$ cat src/rtl/ser_pkg.sv
// rtl/ser_pkg.sv - shared types and limits for the bit serializer
package ser_pkg;

  typedef enum logic {
    SER_IDLE  = 1'b0,
    SER_SHIFT = 1'b1
  } ser_state_t;

  localparam int SER_MAX_WIDTH = 32;

endpackage

$ cat src/rtl/ser_hold_buf.sv
// rtl/ser_hold_buf.sv - one-entry holding buffer in front of the shifter
// word_ready is a register tracking the next value of ~hold_full so it never depends on inputs combinationally.
module ser_hold_buf #(
  parameter int WIDTH = 8
) (
  input  logic             clk,
  input  logic             R,
  input  logic [WIDTH-1:0] word_in,
  input  logic             word_valid,
  input  logic             pop_i,
  output logic             word_ready_o,
  output logic [WIDTH-1:0] hold_word_o,
  output logic             hold_full_o,
  output logic             hold_full_next_o
);

  logic [WIDTH-1:0] hold_q, hold_d;
  logic             hold_full_q, hold_full_d;
  logic             word_ready_q;
  logic             push;

  // push requires an empty hold and pop requires a full one, so they never coincide
  assign push        = word_valid & word_ready_q;
  assign hold_full_d = push | (hold_full_q & ~pop_i);
  assign hold_d      = push ? word_in : hold_q;

  always_ff @(posedge clk or posedge R) begin
    if (R) begin
      hold_q       <= '0;
      hold_full_q  <= 1'b0;
      word_ready_q <= 1'b1;
    end else begin
      hold_q       <= hold_d;
      hold_full_q  <= hold_full_d;
      word_ready_q <= ~hold_full_d;
    end
  end

  assign word_ready_o     = word_ready_q;
  assign hold_word_o      = hold_q;
  assign hold_full_o      = hold_full_q;
  assign hold_full_next_o = hold_full_d;

endmodule

$ cat src/rtl/bit_serializer.sv
// rtl/bit_serializer.sv - parallel-to-serial source with one-word hold buffer
// Every output is computed from next-state values and registered, so ser_out changes only on clk or R.
module bit_serializer
  import ser_pkg::*;
#(
  parameter int WIDTH     = 8,
  parameter bit LSB_FIRST = 1'b0,
  parameter bit IDLE_BIT  = 1'b0
) (
  input  logic             clk,
  input  logic             R,
  input  logic [WIDTH-1:0] word_in,
  input  logic             word_valid,
  output logic             word_ready,
  output logic             ser_out,
  output logic             ser_valid,
  output logic             frame_last,
  output logic             busy
);

  localparam int CNT_W = $clog2(WIDTH);
  localparam logic [CNT_W-1:0] CNT_MAX = CNT_W'(WIDTH - 1);

  ser_state_t       state_q, state_d;
  logic [CNT_W-1:0] cnt_q, cnt_d;
  logic [WIDTH-1:0] shift_q, shift_d;
  logic             ser_out_q, ser_out_d;
  logic             ser_valid_q, ser_valid_d;
  logic             frame_last_q, frame_last_d;
  logic             busy_q, busy_d;

  logic             load;
  logic [WIDTH-1:0] hold_word;
  logic             hold_full;
  logic             hold_full_next;

  ser_hold_buf #(.WIDTH(WIDTH)) u_hold (
    .clk              (clk),
    .R                (R),
    .word_in          (word_in),
    .word_valid       (word_valid),
    .pop_i            (load),
    .word_ready_o     (word_ready),
    .hold_word_o      (hold_word),
    .hold_full_o      (hold_full),
    .hold_full_next_o (hold_full_next)
  );

  function automatic logic head_bit(input logic [WIDTH-1:0] w);
    return LSB_FIRST ? w[0] : w[WIDTH-1];
  endfunction

  always_comb begin
    state_d = state_q;
    cnt_d   = cnt_q;
    shift_d = shift_q;
    load    = 1'b0;
    unique case (state_q)
      SER_IDLE: load = hold_full;
      SER_SHIFT: begin
        if (cnt_q != CNT_MAX) begin
          shift_d = LSB_FIRST ? (shift_q >> 1) : (shift_q << 1);
          cnt_d   = cnt_q + CNT_W'(1);
        end else if (hold_full) begin
          load = 1'b1;
        end else begin
          state_d = SER_IDLE;
          cnt_d   = '0;
        end
      end
      default: state_d = SER_IDLE;
    endcase
    // a pending word enters the shifter directly after the last bit, keeping the stream gapless
    if (load) begin
      shift_d = hold_word;
      cnt_d   = '0;
      state_d = SER_SHIFT;
    end
  end

  always_comb begin
    ser_valid_d  = (state_d == SER_SHIFT);
    ser_out_d    = ser_valid_d ? head_bit(shift_d) : IDLE_BIT;
    frame_last_d = ser_valid_d && (cnt_d == CNT_MAX);
    busy_d       = hold_full_next | ser_valid_d;
  end

  always_ff @(posedge clk or posedge R) begin
    if (R) begin
      state_q      <= SER_IDLE;
      cnt_q        <= '0;
      shift_q      <= '0;
      ser_out_q    <= IDLE_BIT;
      ser_valid_q  <= 1'b0;
      frame_last_q <= 1'b0;
      busy_q       <= 1'b0;
    end else begin
      state_q      <= state_d;
      cnt_q        <= cnt_d;
      shift_q      <= shift_d;
      ser_out_q    <= ser_out_d;
      ser_valid_q  <= ser_valid_d;
      frame_last_q <= frame_last_d;
      busy_q       <= busy_d;
    end
  end

  assign ser_out    = ser_out_q;
  assign ser_valid  = ser_valid_q;
  assign frame_last = frame_last_q;
  assign busy       = busy_q;

endmodule
$ cat config.mk
export PLATFORM = ihp-sg13g2
export DESIGN_NAME = bit_serializer
export DESIGN_NICKNAME = d
export VERILOG_FILES = /design/src/rtl/ser_pkg.sv /design/src/rtl/ser_hold_buf.sv /design/src/rtl/bit_serializer.sv
export SDC_FILE = /design/constraint.sdc
export NUM_CORES = 1
export LEC_CHECK = 0
export ABC_CLOCK_PERIOD_IN_PS = 800
export BUFFER_PORTS_ARGS = -buffer_cell sg13g2_buf_2
export CAP_MARGIN = 20
export CORE_MARGIN = 20
export CORE_UTILIZATION = 40
export CTS_CLUSTER_SIZE = 4
export DETAILED_ROUTE_END_ITERATION = 8
export PLACE_DENSITY = 0.66
export SYNTH_ARGS = -nofsm -noshare
export SYNTH_HDL_FRONTEND = slang
export SYNTH_SLANG_ARGS = --single-unit
$ cat constraint.sdc
create_clock -name clk -period 0.8 [get_ports clk]
set_input_delay 0.04 -clock clk [delete_from_list [all_inputs] [get_ports clk]]
set_output_delay 0.04 -clock clk [all_outputs]
set_load 0.01 [all_outputs]
==> results of run 1 <==
[logic make-up after synthesis]
logic type	count (synthesis)	synth area share, %
flip-flops	24	65.3
multiplexers	20	20.1
AND/OR/NAND/NOR	16	7.96
AO/OA/AOI/OAI	7	3.93
buffers and inverters	5	1.91
XOR/XNOR	1	0.806
[final cells by class]
type / count / area (um^2)
Clock buffer: 5 / 45.4
Sequential cell: 24 / 1180
Timing Repair Buffer: 29 / 250
Fill cell: 262 / 2200
Multi-Input combinational cell: 44 / 595
Inverter: 3 / 16.3
[final timing paths]
kind / start / endpoint / slack (ns)
max in group asynchronous: R / shift_q[5] / 0.45
setup reg to reg: cnt_q[1] / shift_q[5] / 0.03
hold reg to reg: u_hold.hold_word_o[7] / ser_out / 0.31
hold / removal: word_in[2] / u_hold.hold_word_o[2] / 0.03
min in group asynchronous: R / shift_q[1] / 0.09
setup / recovery: cnt_q[1] / shift_q[5] / 0.03
[flip-flops by register name, summed over array words and instances (netlist names)]
name                 flops
u_hold.hold_word_o       8
shift_q                  7
cnt_q                    3
busy                     1
frame_last               1
ser_out                  1
ser_valid                1
u_hold.hold_full_o       1
u_hold.word_ready_o      1
[cells in the final DEF, fill, tap and decap left out, types with 2 or more instances in the layout]
| cell | instances |
|---|---|
| sg13g2_buf_1 | 11 |
| sg13g2_a21o_1 | 2 |
| sg13g2_nand2_1 | 4 |
| sg13g2_nand3_1 | 2 |
| sg13g2_nor2b_1 | 2 |
| sg13g2_dfrbpq_1 | 24 |
| sg13g2_nor2_1 | 2 |
| sg13g2_o21ai_1 | 4 |
| sg13g2_inv_1 | 3 |
| sg13g2_buf_2 | 22 |
| sg13g2_mux2_1 | 20 |
[power groups by stage]
stage	Clock [W]	Sequential (W)	Combinational (W)
5_1_grt	0.000409	0.00253	0.00121
3_5_place_dp	0	0.00252	0.00109
6_report	0.000354	0.00248	0.00109
3_3_place_gp	0	0.00251	0.00104
2_1_floorplan	0	0.00251	0.000751
4_1_cts	0.000364	0.00249	0.00109
[timing repair]
item / 4_1_cts / 5_1_grt
setup buffers: 0 / 1
hold buffers: 0 / 1
endpoints found under the setup margin: 0 / 10
hold endpoints to repair: 0 / 1
resized for setup: 0 / 1
[through the flow]
step | instances | utilization, % | hold slack (ns)
2_1_floorplan | 73 | - | 0.169
3_3_place_gp | 98 | 46.9 | 0.229
3_5_place_dp | 98 | 46.9 | 0.231
4_1_cts | 103 | 47.9 | 0.0185
5_1_grt | 105 | 48.6 | 0.00419
6_report | 105 | 48.6 | 0.0271
[metal layers]
layer	vias up	wire length, um
Metal1	335	-
Metal4	0	13
Metal3	2	1140
Metal5	-	0
Metal2	263	1530
==> flow_results.org, run 1 <==
** Place
- Buffers placed on the I/O ports in this run total 15.
- The HPWL after detailed placement is about 2.1 mm.
- Post-place setup slack :: around 0.022 ns
- Gp weighted congestion :: around 0.48
- In this run the cell area measured after placement is 2010 um^2.

** Setup path
- Signal arrival time at the worst endpoint :: about 0.85 ns
- Crit path largest cell delay :: ~0.19 ns
- Library cell contributing the largest single delay on the critical path :: sg13g2_dfrbpq_1
- The critical path is of the register to register type.
- Buffers plus inverters on the worst setup path :: 0
- Top cell family by delay on the critical path :: simple AND/OR/NAND/NOR gates
- Depth of the most critical reg-to-reg path :: 3
- Startpoint kind of the worst setup timing path :: register
- Ordered list of cells on the worst path :: nand3_1 > nand2_2 > mux2_1
- Of all nets on the critical path, the largest fanout is 7.
- STA classifies the critical path endpoint as a register.
- Worst endpoint required time :: slightly below 0.9 ns
- Logic depth of the worst setup path including buffers :: 3

** GRT
- The number of global-route vias before repair is 674.
- Most used routing layer in global routing :: Metal2
- Global routing consumed, on the Metal3 layer, between 5 and 6% of the routing resources.
- Initial antenna violation count :: 0
- Grt Metal2 use :: about a tenth
- Metal4 track demand over resource :: 0%
- The first global-routing pass estimated about 4.4 mm of wire.
- Global-route usage over all layers :: under 10%
- Entering global routing, the biggest net connects 9 pins.
- GRT overflow :: 0

** Drt
- After detailed routing, the average wire length per cell comes to 25.5 um.
- In the routed layout, each cell is associated on average with a via count of 5.71.
- In this run, the number of DRC markers left after iteration 0 of detailed routing was 38.
- Total detailed-routing wirelength :: between 2 and 3 mm
- In this run the remaining antenna-violating nets after routing total 0.
- For this run, design rule violations remaining after detail routing come to 0.
- The first detailed-routing pass ran for 2 iterations.
- Detailed routing inserted a total of 600 vias.

** Timing
- Setup clock skew after layout :: between 0.006 and 0.007 ns
- Worst-case setup margin in the final layout :: about 0.034 ns
- Setup repair after global routing missed its margin :: yes
- Summed over all failing endpoints, the final setup total negative slack is 0 ns.
- Final number of max-transition violations :: 0
- The clock period could shrink to ~0.77 ns.
- Tightest slew margin relative to the limit :: 92.6%
- Fmax :: between 1000 and 1500 MHz
- The max-fanout violation count came to 0.
- Measured slew at the worst slew-check pin :: 0.185 ns
- Setup violations remaining at the end of the flow were counted as 0.
- Of the available clock period, the critical path in the final layout requires between 90% and 100%.
- Final hold viol count :: 0

** Floorplan
- The die covers 11500 um^2.
- The floorplan step set the die width to between 100 and 150 um.
- Number of tap cells added at floorplan :: 0
- Initial Util :: 42.0%
- Die extent in y :: approximately 110 um
- Number of ports placed on the die boundary :: 16
- Core area :: 4290 um^2
- The floorplan has 17 rows.

** Layout
- NumNets Final :: 118
- Ant. Diodes :: 0
- Post-route cell area :: 2080 um^2
- Fraction of layout cells with a size suffix above 1 :: between 20% and 30%
- Area added between synthesis and finish :: 15.6%

** CTS
- After clock tree synthesis, the clock-pin slew on the worst setup and hold paths is 0.07 ns.
- Buffers inserted during clock tree synthesis total 5.
- The cell sitting at the root of the clock tree is a sg13g2_buf_2.
- Max H-tree Level :: 2
- TritonCTS built the clock tree.
- The clock net in this run drives a total of 24 sinks.
- Buffer levels on the longest clock path :: 2
- The later pin in the worst-skew pair is clocked with a latency of around 0.2 ns.

** Power
- Switching power share of the total :: a little over a fifth
- In this run, the combinational gates consume 27.7% of the power.
- After layout, the design draws a total of around 0.004 W.
- Proportion of power drawn by the clock network :: under 10%
- Max rail drop VDD :: between 7000 and 8000 uV
- In this run the power spent charging and discharging nets is between 0.0008 and 0.0009 W.
- The internal portion of the total power is roughly 0.0031 W.
- In this run, flip-flops and latches consume a little over three fifths of the power.
- In this run the power density over the cells is about 1900 nW/um^2.
- In this run the static leakage power is 146 nW.

** Worst hold path
- Along the worst hold path, the cell count comes to 2.
- The path class of the tightest hold or removal check is primary input to register.

** Synth
- Among all flip-flop cells after synthesis, the most frequent one is sg13g2_dfrbpq_1.
- Top post-synthesis cells by area :: sg13g2_dfrbpq_1 65%, sg13g2_mux2_1 20%, sg13g2_o21ai_1 2.0%
- Average instance area after synthesis :: 24.7 um^2
- Sequential cell area fraction in the yosys report :: between 60% and 70%
- By count the netlist is led by 24 x sg13g2_dfrbpq_1, 20 x sg13g2_mux2_1, 4 x sg13g2_nand2_1, 4 x sg13g2_o21ai_1.
- Count leader, synth :: sg13g2_dfrbpq_1
- Area fraction of the dominant cell type after synthesis :: 65.3%
- Cell count after synthesis :: between 70 and 80
- The number of nets in the synthesized netlist is between 80 and 90.
- Warnings from Yosys :: 1
- Synthesis inferred 24 register bits.
- Number of distinct library cell variants in the gate-level netlist after synthesis :: 17
- Cell area after synthesis :: approximately 1800 um^2
- Post-synthesis cell type with the largest combined area :: sg13g2_dfrbpq_1

** Job
- Max-cap violations :: 0

** Status
- Run status :: finished clean
Note: power is estimated with default switching activity, not from simulation.
==> run 2, diff against run 1 <==
Settings changed: ABC_CLOCK_PERIOD_IN_PS 800 to 1000, PLACE_DENSITY 0.66 to 0.63, SYNTH_HIERARCHICAL set to 1.
Clock period 0.8 ns to 1 ns, I/O delays scaled along.
==> run 2 against run 1 <==
  * Critical path depth increased by 1
  * Largest cell class unchanged
  * Largest power group unchanged
  * Die area up 2.1%
  * Critical path type unchanged
  * Final cell count down 3.8%
  * Highest routed layer unchanged
  * Area after synthesis grew 3.4%
  * Clock skew about the same
==> flow_results.org, run 2 <==
** Setup path
- Type of the setup path with the least slack :: register to register
- Startpoint kind of the worst setup timing path :: register
- The required arrival time at the worst endpoint is 1.09 ns (+0.21 ns).
- STA classifies the critical path endpoint as a register.
- The maximum fanout along the worst path is 7 (unchanged).
- The worst register-to-register path ends at shift_q[2].
- Depth of the most critical reg-to-reg path :: 4 (+1)
- The arrival time reported for the critical path endpoint came to 0.97 ns (+0.12 ns).
- R2R Setup Slk :: 0.12 ns (+0.09 ns)
- Crit Reg-Reg Startpoint :: cnt_q[1]

** Timing
- Final number of max-transition violations :: 0 (unchanged)
- Number of max-fanout violations in the final report :: 0 (unchanged)
- The worst slew slack as a fraction of its limit came to 90.2% (-2.4 points).
- Final-layout setup total negative slack :: 0 ns (unchanged)
- Fin crit period :: 0.880 ns (+0.114 ns)
- The worst slack on hold paths is 0.0339 ns (+0.00679 ns).
- The fmax is 1140 MHz (-13%).
- The final period utilization came to 88.0% (-7.7 points).
- Measured slew at the worst slew-check pin :: 0.245 ns (+0.0593 ns)
- The number of hold-slack violations in the final timing report is 0 (unchanged).
- Setup repair after global routing left no endpoint under its margin.
- The worst-case clock skew was 0.00687 ns (+0.000189 ns).
- The final count of negative-setup-slack endpoints was 0 (unchanged).

** Drt
- The via count of the routed design came to 615 (+2.5%).
- Detail-routed via count per cell :: 6.09 (+6.6%)
- The post-detailed-route DRC marker count is 0 (unchanged).
- The detailed-router iteration count before antenna repair was 4 (+2).
- Number of nets with antenna violations after routing :: 0 (unchanged)
- The final wirelength came to 2.61 mm (-2.6%).
- Wire per inst :: 25.9 um (+1.2%)
- The initial DRC count came to 38 (unchanged).

** CTS
- Post-CTS Setup Inserts :: 0 (unchanged)
- Clock slew seen by the registers of the worst setup and hold paths :: 0.07 ns (about the same)
- Buffer levels on the longest clock path :: 2 (unchanged)
- Post-cts repair resize count :: 0 (unchanged)
- Hold buffer count at CTS :: 0 (unchanged)
- Root buf cell :: sg13g2_buf_2
- The insertion delay of the later-clocked pin in the worst-skew pair was 0.20 ns (about the same).
- Sink Count :: 24 (unchanged)
- The number of levels the H-tree was split into came to 2 (unchanged).
- Clock buffer count from CTS :: 5 (unchanged)
- TritonCTS built the clock tree.

** Floorplan
- Number of placement rows :: 17 (unchanged)
- Die extent in y :: 108 um (+1.1%)
- The initial core utilization came to 42.8% (+0.82 points).
- The core region area was 4350 um^2 (+1.4%).
- The number of tap instances is 0 (unchanged).
- Die Area :: 11700 um^2 (+2.1%)
- Number of ports placed on the die boundary :: 16 (unchanged)
- The die width was 108 um (+1.1%).

** Layout
- The post-layout net count is 114 (-3.4%).
- Fill cell count :: 245 (-6.5%)
- Util after Layout :: 48.2% (-0.36 points)
- Leaving out fill and tap cells, the most frequent cell in the layout is sg13g2_dfrbpq_1.
- Post-route cell area :: 2100 um^2 (+0.70%)
- Ant. Diodes :: 0 (unchanged)
- The number of flip-flops in the largest register was 8 (unchanged).
- Area added between synthesis and finish :: 12.6%
- In the layout the commonest cells are 24 x sg13g2_dfrbpq_1, 22 x sg13g2_mux2_1, 21 x sg13g2_buf_2, 5 x sg13g2_inv_1, 5 x sg13g2_nand2b_1.
- The footprint of the flip-flops and latches came to 1180 um^2 (unchanged).
- Fraction of layout cells with a size suffix above 1 :: 25.7% (+2.9 points)
- Total area of multi-input combinational cells :: 628 um^2 (+5.5%)

** Power
- The share of total power consumed by net switching came to 21.0% (-0.21 points).
- The portion of total power attributed to the clock network came to 9.0% (about the same).
- The leakage power came to 154 nW (+5.8%).
- The switching power summed over all nets came to 0.000675 W (-19%).
- Internal portion of total power :: 0.00254 W (-18%)
- Power per cell area :: 1530 nW/um^2 (-19%)
- The portion of total power attributed to combinational logic is 27.7% (about the same).
- The worst ir drop on vdd is 7230 uV (-0.91%).
- Total power :: 0.00321 W (-18%)
- The fraction of power consumed by sequential logic came to 63.3% (about the same).

** Synth
- The top cell type's share of synthesized area is 63.1% (-2.2 points).
- The number of instances in the synthesized netlist came to 77 (+5.5%).
- Number of distinct library cell variants in the gate-level netlist after synthesis :: 18 (+1)
- Most used standard cells in the synthesized netlist :: 24 x sg13g2_dfrbpq_1, 22 x sg13g2_mux2_1, 5 x sg13g2_inv_1, 5 x sg13g2_nand2b_1
- Flip-flop and latch count after synthesis :: 24 (unchanged)
- Top post-synthesis cells by area :: sg13g2_dfrbpq_1 63%, sg13g2_mux2_1 21%, sg13g2_nand2b_1 2.4%
- The most used flip-flop cell after synthesis is sg13g2_dfrbpq_1.
- The mean area per synthesized cell came to 24.2 um^2 (-1.9%).
- The total standard cell area after synthesis is 1860 um^2 (+3.4%).
- The share of the yosys chip area belonging to registers came to 63.1% (-2.2 points).
- Count leader, synth :: sg13g2_dfrbpq_1
- The net count of the mapped netlist is 88 (+4.8%).
- Warnings from Yosys :: 4 (+3)
- Post-synthesis cell type with the largest combined area :: sg13g2_dfrbpq_1

** GRT
- GRT overflow :: 0 (unchanged)
- The global-route wire length before repair came to 4.24 mm (-3.0%).
- Maximum number of pins on one net before global-route repair :: 9 (unchanged)
- The total routing resource utilization after global routing was 3.44% (-0.30 points).
- Initial antenna violation count :: 0 (unchanged)
- The number of global-route vias before repair was 688 (+2.1%).

** Place
- The final weighted congestion in routability-driven placement is 0.486 (+0.75%).
- Half-perimeter wire length after placement :: 1.93 mm (-9.8%)
- The post-detailed-placement cell area came to 2050 um^2 (+2.1%).
- The count of port buffers added during placement came to 15 (unchanged).

** Worst hold path
- Worst hold path endpoint :: u_hold/hold_word_o[5]
- In this run the worst hold path is classified as primary input to register.
- Cell depth of the worst min-delay path :: 2 (unchanged)
- In this run the most critical hold path is launched from word_in[5].

** Status
- Run status :: finished clean

** Job
- The total of max-cap violations came to 0 (unchanged).
-- run 2: changes by cell type in the layout (fill, tap and decap cells not counted), sizes merged, moves of 2 or more --
cell and change:
mux2 +2, inv +2, nor2b -2, nand2b +5, buf -7, a21o -2
-- run 2: worst max path at each step --
stage,to,cells past startpoint,start,slack [ns]
2_1_floorplan,busy,5,cnt_q[1],0.15
3_3_place_gp,shift_q[2],4,cnt_q[0],0.16
3_5_place_dp,shift_q[1],4,cnt_q[0],0.14
4_1_cts,shift_q[2],4,cnt_q[0],0.12
5_1_grt,shift_q[2],4,cnt_q[0],0.03
6_report,shift_q[2],4,cnt_q[1],0.12
-- run 2: kinds of logic (layout without fill, tap and decap cells) --
family	after synthesis	after routing	share of synthesized area, %
compound gates	6	6	3.02
buf+inv	7	31	3.21
xor+xnor	2	2	1.56
flops	24	24	63.1
simple gates	16	16	7.69
mux	22	22	21.4
-- run 2: power by group through the flow --
stage	logic (W)	registers, W	clock network [W]
finish	0.000890	0.00203	0.000290
global route	0.000968	0.00207	0.000331
CTS	0.000900	0.00204	0.000301
detailed placement	0.000890	0.00206	0
global placement	0.000883	0.00205	0
floorplan	0.000691	0.00201	0
-- run 2: layout make-up --
cell class	count	share of cell area (%)
inverters	5	1.30
clock buffers	5	2.16
flip-flops and latches	24	56.1
repair buffers	21	10.6
multi-input cells	46	29.9
-- run 2: per-layer routing --
layer / global-route usage (%) / vias up / wire length (um)
Metal5: 0 / - / 0
Metal4: 0 / 0 / 37
Metal3: 5.94 / 8 / 1270
Metal2: 8.09 / 277 / 1310
Metal1: - / 330 / -
-- run 2: critical path, stage by stage (launching register included) --
cell and delay, ns:
sg13g2_dfrbpq_1 0.24, sg13g2_nand3_1 0.17, sg13g2_nand2_2 0.07, sg13g2_buf_4 0.13, sg13g2_mux2_1 0.17
-- run 2: stage by stage --
stage | setup WS, ns | std cells
2_1_floorplan | 0.150 | 77
3_3_place_gp | 0.155 | 96
3_5_place_dp | 0.139 | 96
4_1_cts | 0.123 | 101
5_1_grt | 0.0348 | 101
6_report | 0.120 | 101
==> run 3, diff against run 2 <==
Settings changed: SYNTH_HIERARCHICAL 1 to unset.
==> run 3 against run 2 <==
  * Clock skew decreased by 0.0052 ns
  * Maximum frequency is 4.3% higher
  * Clock-buffer cell count stayed put
  * Sequential cell count stayed put
  * Core utilization shrank 1.3 points
  * Non-clock buffer count unchanged
  * Largest power group unchanged
==> flow_results.org, run 3 (same netlist as run 1, synthesis figures left out) <==
** Setup path
- Signal arrival time at the worst endpoint :: 0.93 ns (-0.04 ns)
- Worst endpoint required time :: 1.08 ns (about the same)
- The cell that appears most often on the critical path is sg13g2_mux2_1.
- Crit end category :: register
- Type of the setup path with the least slack :: register to register
- Startpoint kind of the worst setup timing path :: register
- R2R Setup Slk :: 0.16 ns (+0.04 ns)
- For this design, the slowest cell found on the critical path is sg13g2_dfrbpq_1.
- The delay contributed by the slowest stage of the critical path was 0.29 ns (+0.05 ns).
- Walking the worst path, the cells encountered are buf_2 > mux2_1 > mux2_1.
- The maximum fanout along the worst path is 7 (unchanged).

** Timing
- Setup clock skew after layout :: 0.00168 ns (-0.00520 ns)
- The worst slew slack as a fraction of its limit was 92.9% (+2.7 points).
- The slew at the pin closest to its max-slew limit came to 0.177 ns (-0.0675 ns).
- The number of hold-slack violations in the final timing report is 0 (unchanged).
- Final cycle utilization of the critical path :: 84.5% (-3.6 points)
- Final number of max-transition violations :: 0 (unchanged)
- Final-layout setup total negative slack :: 0 ns (unchanged)
- Setup repair after global routing missed its margin :: no
- The final count of negative-setup-slack endpoints is 0 (unchanged).
- The fmax was 1180 MHz (+4.3%).
- The post-route minimum period was 0.845 ns (-0.0360 ns).
- The max-fanout violation count was 0 (unchanged).

** GRT
- The initial antenna violation count came to 0 (unchanged).
- Wire length of the first global-routing pass :: 3.82 mm (-9.8%)
- Global-route usage over all layers :: 3.32% (-0.12 points)
- The largest net degree at the start of global routing was 9 (unchanged).
- GRT overflow :: 0 (unchanged)
- The number of global-route vias before repair is 607 (-12%).

** Layout
- Fill cell count :: 249 (+1.6%)
- The library cell used most frequently in the layout, excluding fill and tap cells, is sg13g2_dfrbpq_1.
- The count of antenna diodes in the layout came to 0 (unchanged).
- The post-layout net count was 110 (-3.5%).
- Relative to the synthesized area, the layout overhead comes to 11.7%.
- The footprint of the flip-flops and latches came to 1180 um^2 (unchanged).
- Commonest cells after routing, fill and taps aside :: 24 x sg13g2_dfrbpq_1, 22 x sg13g2_buf_2, 20 x sg13g2_mux2_1
- Final standard cell count with taps included and fillers excluded :: 97 (-4.0%)
- Total area of multi-input combinational cells :: 591 um^2 (-5.8%)
- The number of flip-flops in the largest register is 8 (unchanged).
- The fraction of layout instances using a drive strength above 1 is 23.7% (-2.0 points).

** Drt
- The final wirelength is 2.35 mm (-10%).
- Overall via count from detail_route :: 558 (-9.3%)
- Detail-routed via count per cell :: 5.75 (-5.5%)
- Drt drc :: 0 (unchanged)
- The detailed-router iteration count before antenna repair is 3 (-1).
- The initial DRC count is 11 (-71%).
- Number of nets with antenna violations after routing :: 0 (unchanged)
- The routed wire length per instance is 24.2 um (-6.3%).

** Power
- Internal portion of total power :: 0.00243 W (-4.2%)
- The switching power summed over all nets is 0.000611 W (-9.5%).
- The share of total power consumed by net switching was 20.1% (-0.93 points).
- The portion of total power attributed to combinational logic came to 24.0% (-3.7 points).
- The leakage power was 152 nW (-1.2%).
- Sequential cell fraction of total power :: 66.7% (+3.4 points)
- The portion of total power attributed to the clock network is 9.3% (+0.3 points).
- The worst ir drop on vdd came to 5720 uV (-21%).
- Power per cell area :: 1510 nW/um^2 (-1.3%)

** Place
- The post-detailed-placement half-perimeter wirelength came to 1.85 mm (-4.5%).
- Gp weighted congestion :: 0.504 (+3.7%)
- The number of instances in the placed design came to 92 (-4.2%).
- Count of buffers from port buffering :: 15 (unchanged)

** CTS
- The insertion delay of the later-clocked pin in the worst-skew pair came to 0.19 ns (about the same).
- Clock slew seen by the registers of the worst setup and hold paths :: 0.06 ns (about the same)
- Hold buffer count at CTS :: 0 (unchanged)
- Post-CTS Setup Inserts :: 0 (unchanged)
- Buffer levels on the longest clock path :: 2 (unchanged)
- The count of instances resized after the clock tree is built came to 0 (unchanged).
- TritonCTS clock tree :: done
- Max H-tree Level :: 2 (unchanged)
- Sink Count :: 24 (unchanged)
- CTS placed an instance of sg13g2_buf_2 at the clock tree root.
- The total CTS buffers was 5 (unchanged).

** Floorplan
- The core region area is 4290 um^2 (-1.4%).
- The row count came to 17 (unchanged).
- Horizontal die dimension :: 107 um (-1.0%)
- Die extent in y :: 107 um (-1.0%)
- Die Area :: 11500 um^2 (-2.1%)
- Number of tap cells added at floorplan :: 0 (unchanged)
- The number of I/O pins came to 16 (unchanged).
- Initial Util :: 42.0% (-0.82 points)

** Worst hold path
- Hold WC Path Type :: primary input to register

** Job
- Max-cap violations :: 0 (unchanged)

** Status
- The run finished with clean final reports.
==> run 3: path summary, 6_finish.rpt <==
path / start / end / cells past startpoint
worst max-delay path: u_hold.hold_full_o / shift_q[2] / 3
worst min-delay path: word_in[3] / u_hold.hold_word_o[3] / 2
worst max register to register: u_hold.hold_full_o / shift_q[2] / 3
worst min register to register: shift_q[6] / ser_out / 2
max in group asynchronous: R / u_hold.hold_word_o[2] / 3
min in group asynchronous: R / cnt_q[0] / 2
==> run 3: layer usage <==
metal / GRT usage (%) / wire length, um
Metal4: 0 / 0
Metal2: 7.13 / 1180
Metal3: 6.24 / 1170
Metal5: 0 / 0
==> run 3: per-stage QoR <==
stage	worst slack, ns	util (%)	power [W]	instance area, um^2	hold slack, ns
finish	0.155	46.9	0.00304	2010	0.0422
global route	0.0949	46.9	0.00320	2010	0.00909
global placement	0.156	45.9	0.00279	1970	0.239
CTS	0.146	46.9	0.00307	2010	0.0284
floorplan	0.266	-	0.00261	1800	0.179
detailed placement	0.155	45.9	0.00280	1970	0.239
==> run 3: cell type report <==
| class | instances | area share (%) |
|---|---|---|
| clock buffer | 5 | 2.25 |
| inverter | 3 | 0.812 |
| multi-input combinational | 44 | 29.4 |
| sequential | 24 | 58.4 |
| timing repair buffer | 21 | 9.11 |
==> run 3: power groups by stage <==
stage / Sequential (W) / Clock [W] / Combinational, W
after CTS: 0.00204 / 0.000295 / 0.000742
after floorplan: 0.00201 / 0 / 0.000601
after global placement: 0.00206 / 0 / 0.000731
after global routing: 0.00207 / 0.000326 / 0.000804
final: 0.00203 / 0.000282 / 0.000731
after detailed placement: 0.00206 / 0 / 0.000740
==> run 3: critical path, delay by kind of cell, from the launching register on <==
kind,cells,cell delay [ns]
buffers and inverters,1,0.16
flip-flops,1,0.29
multiplexers,2,0.28
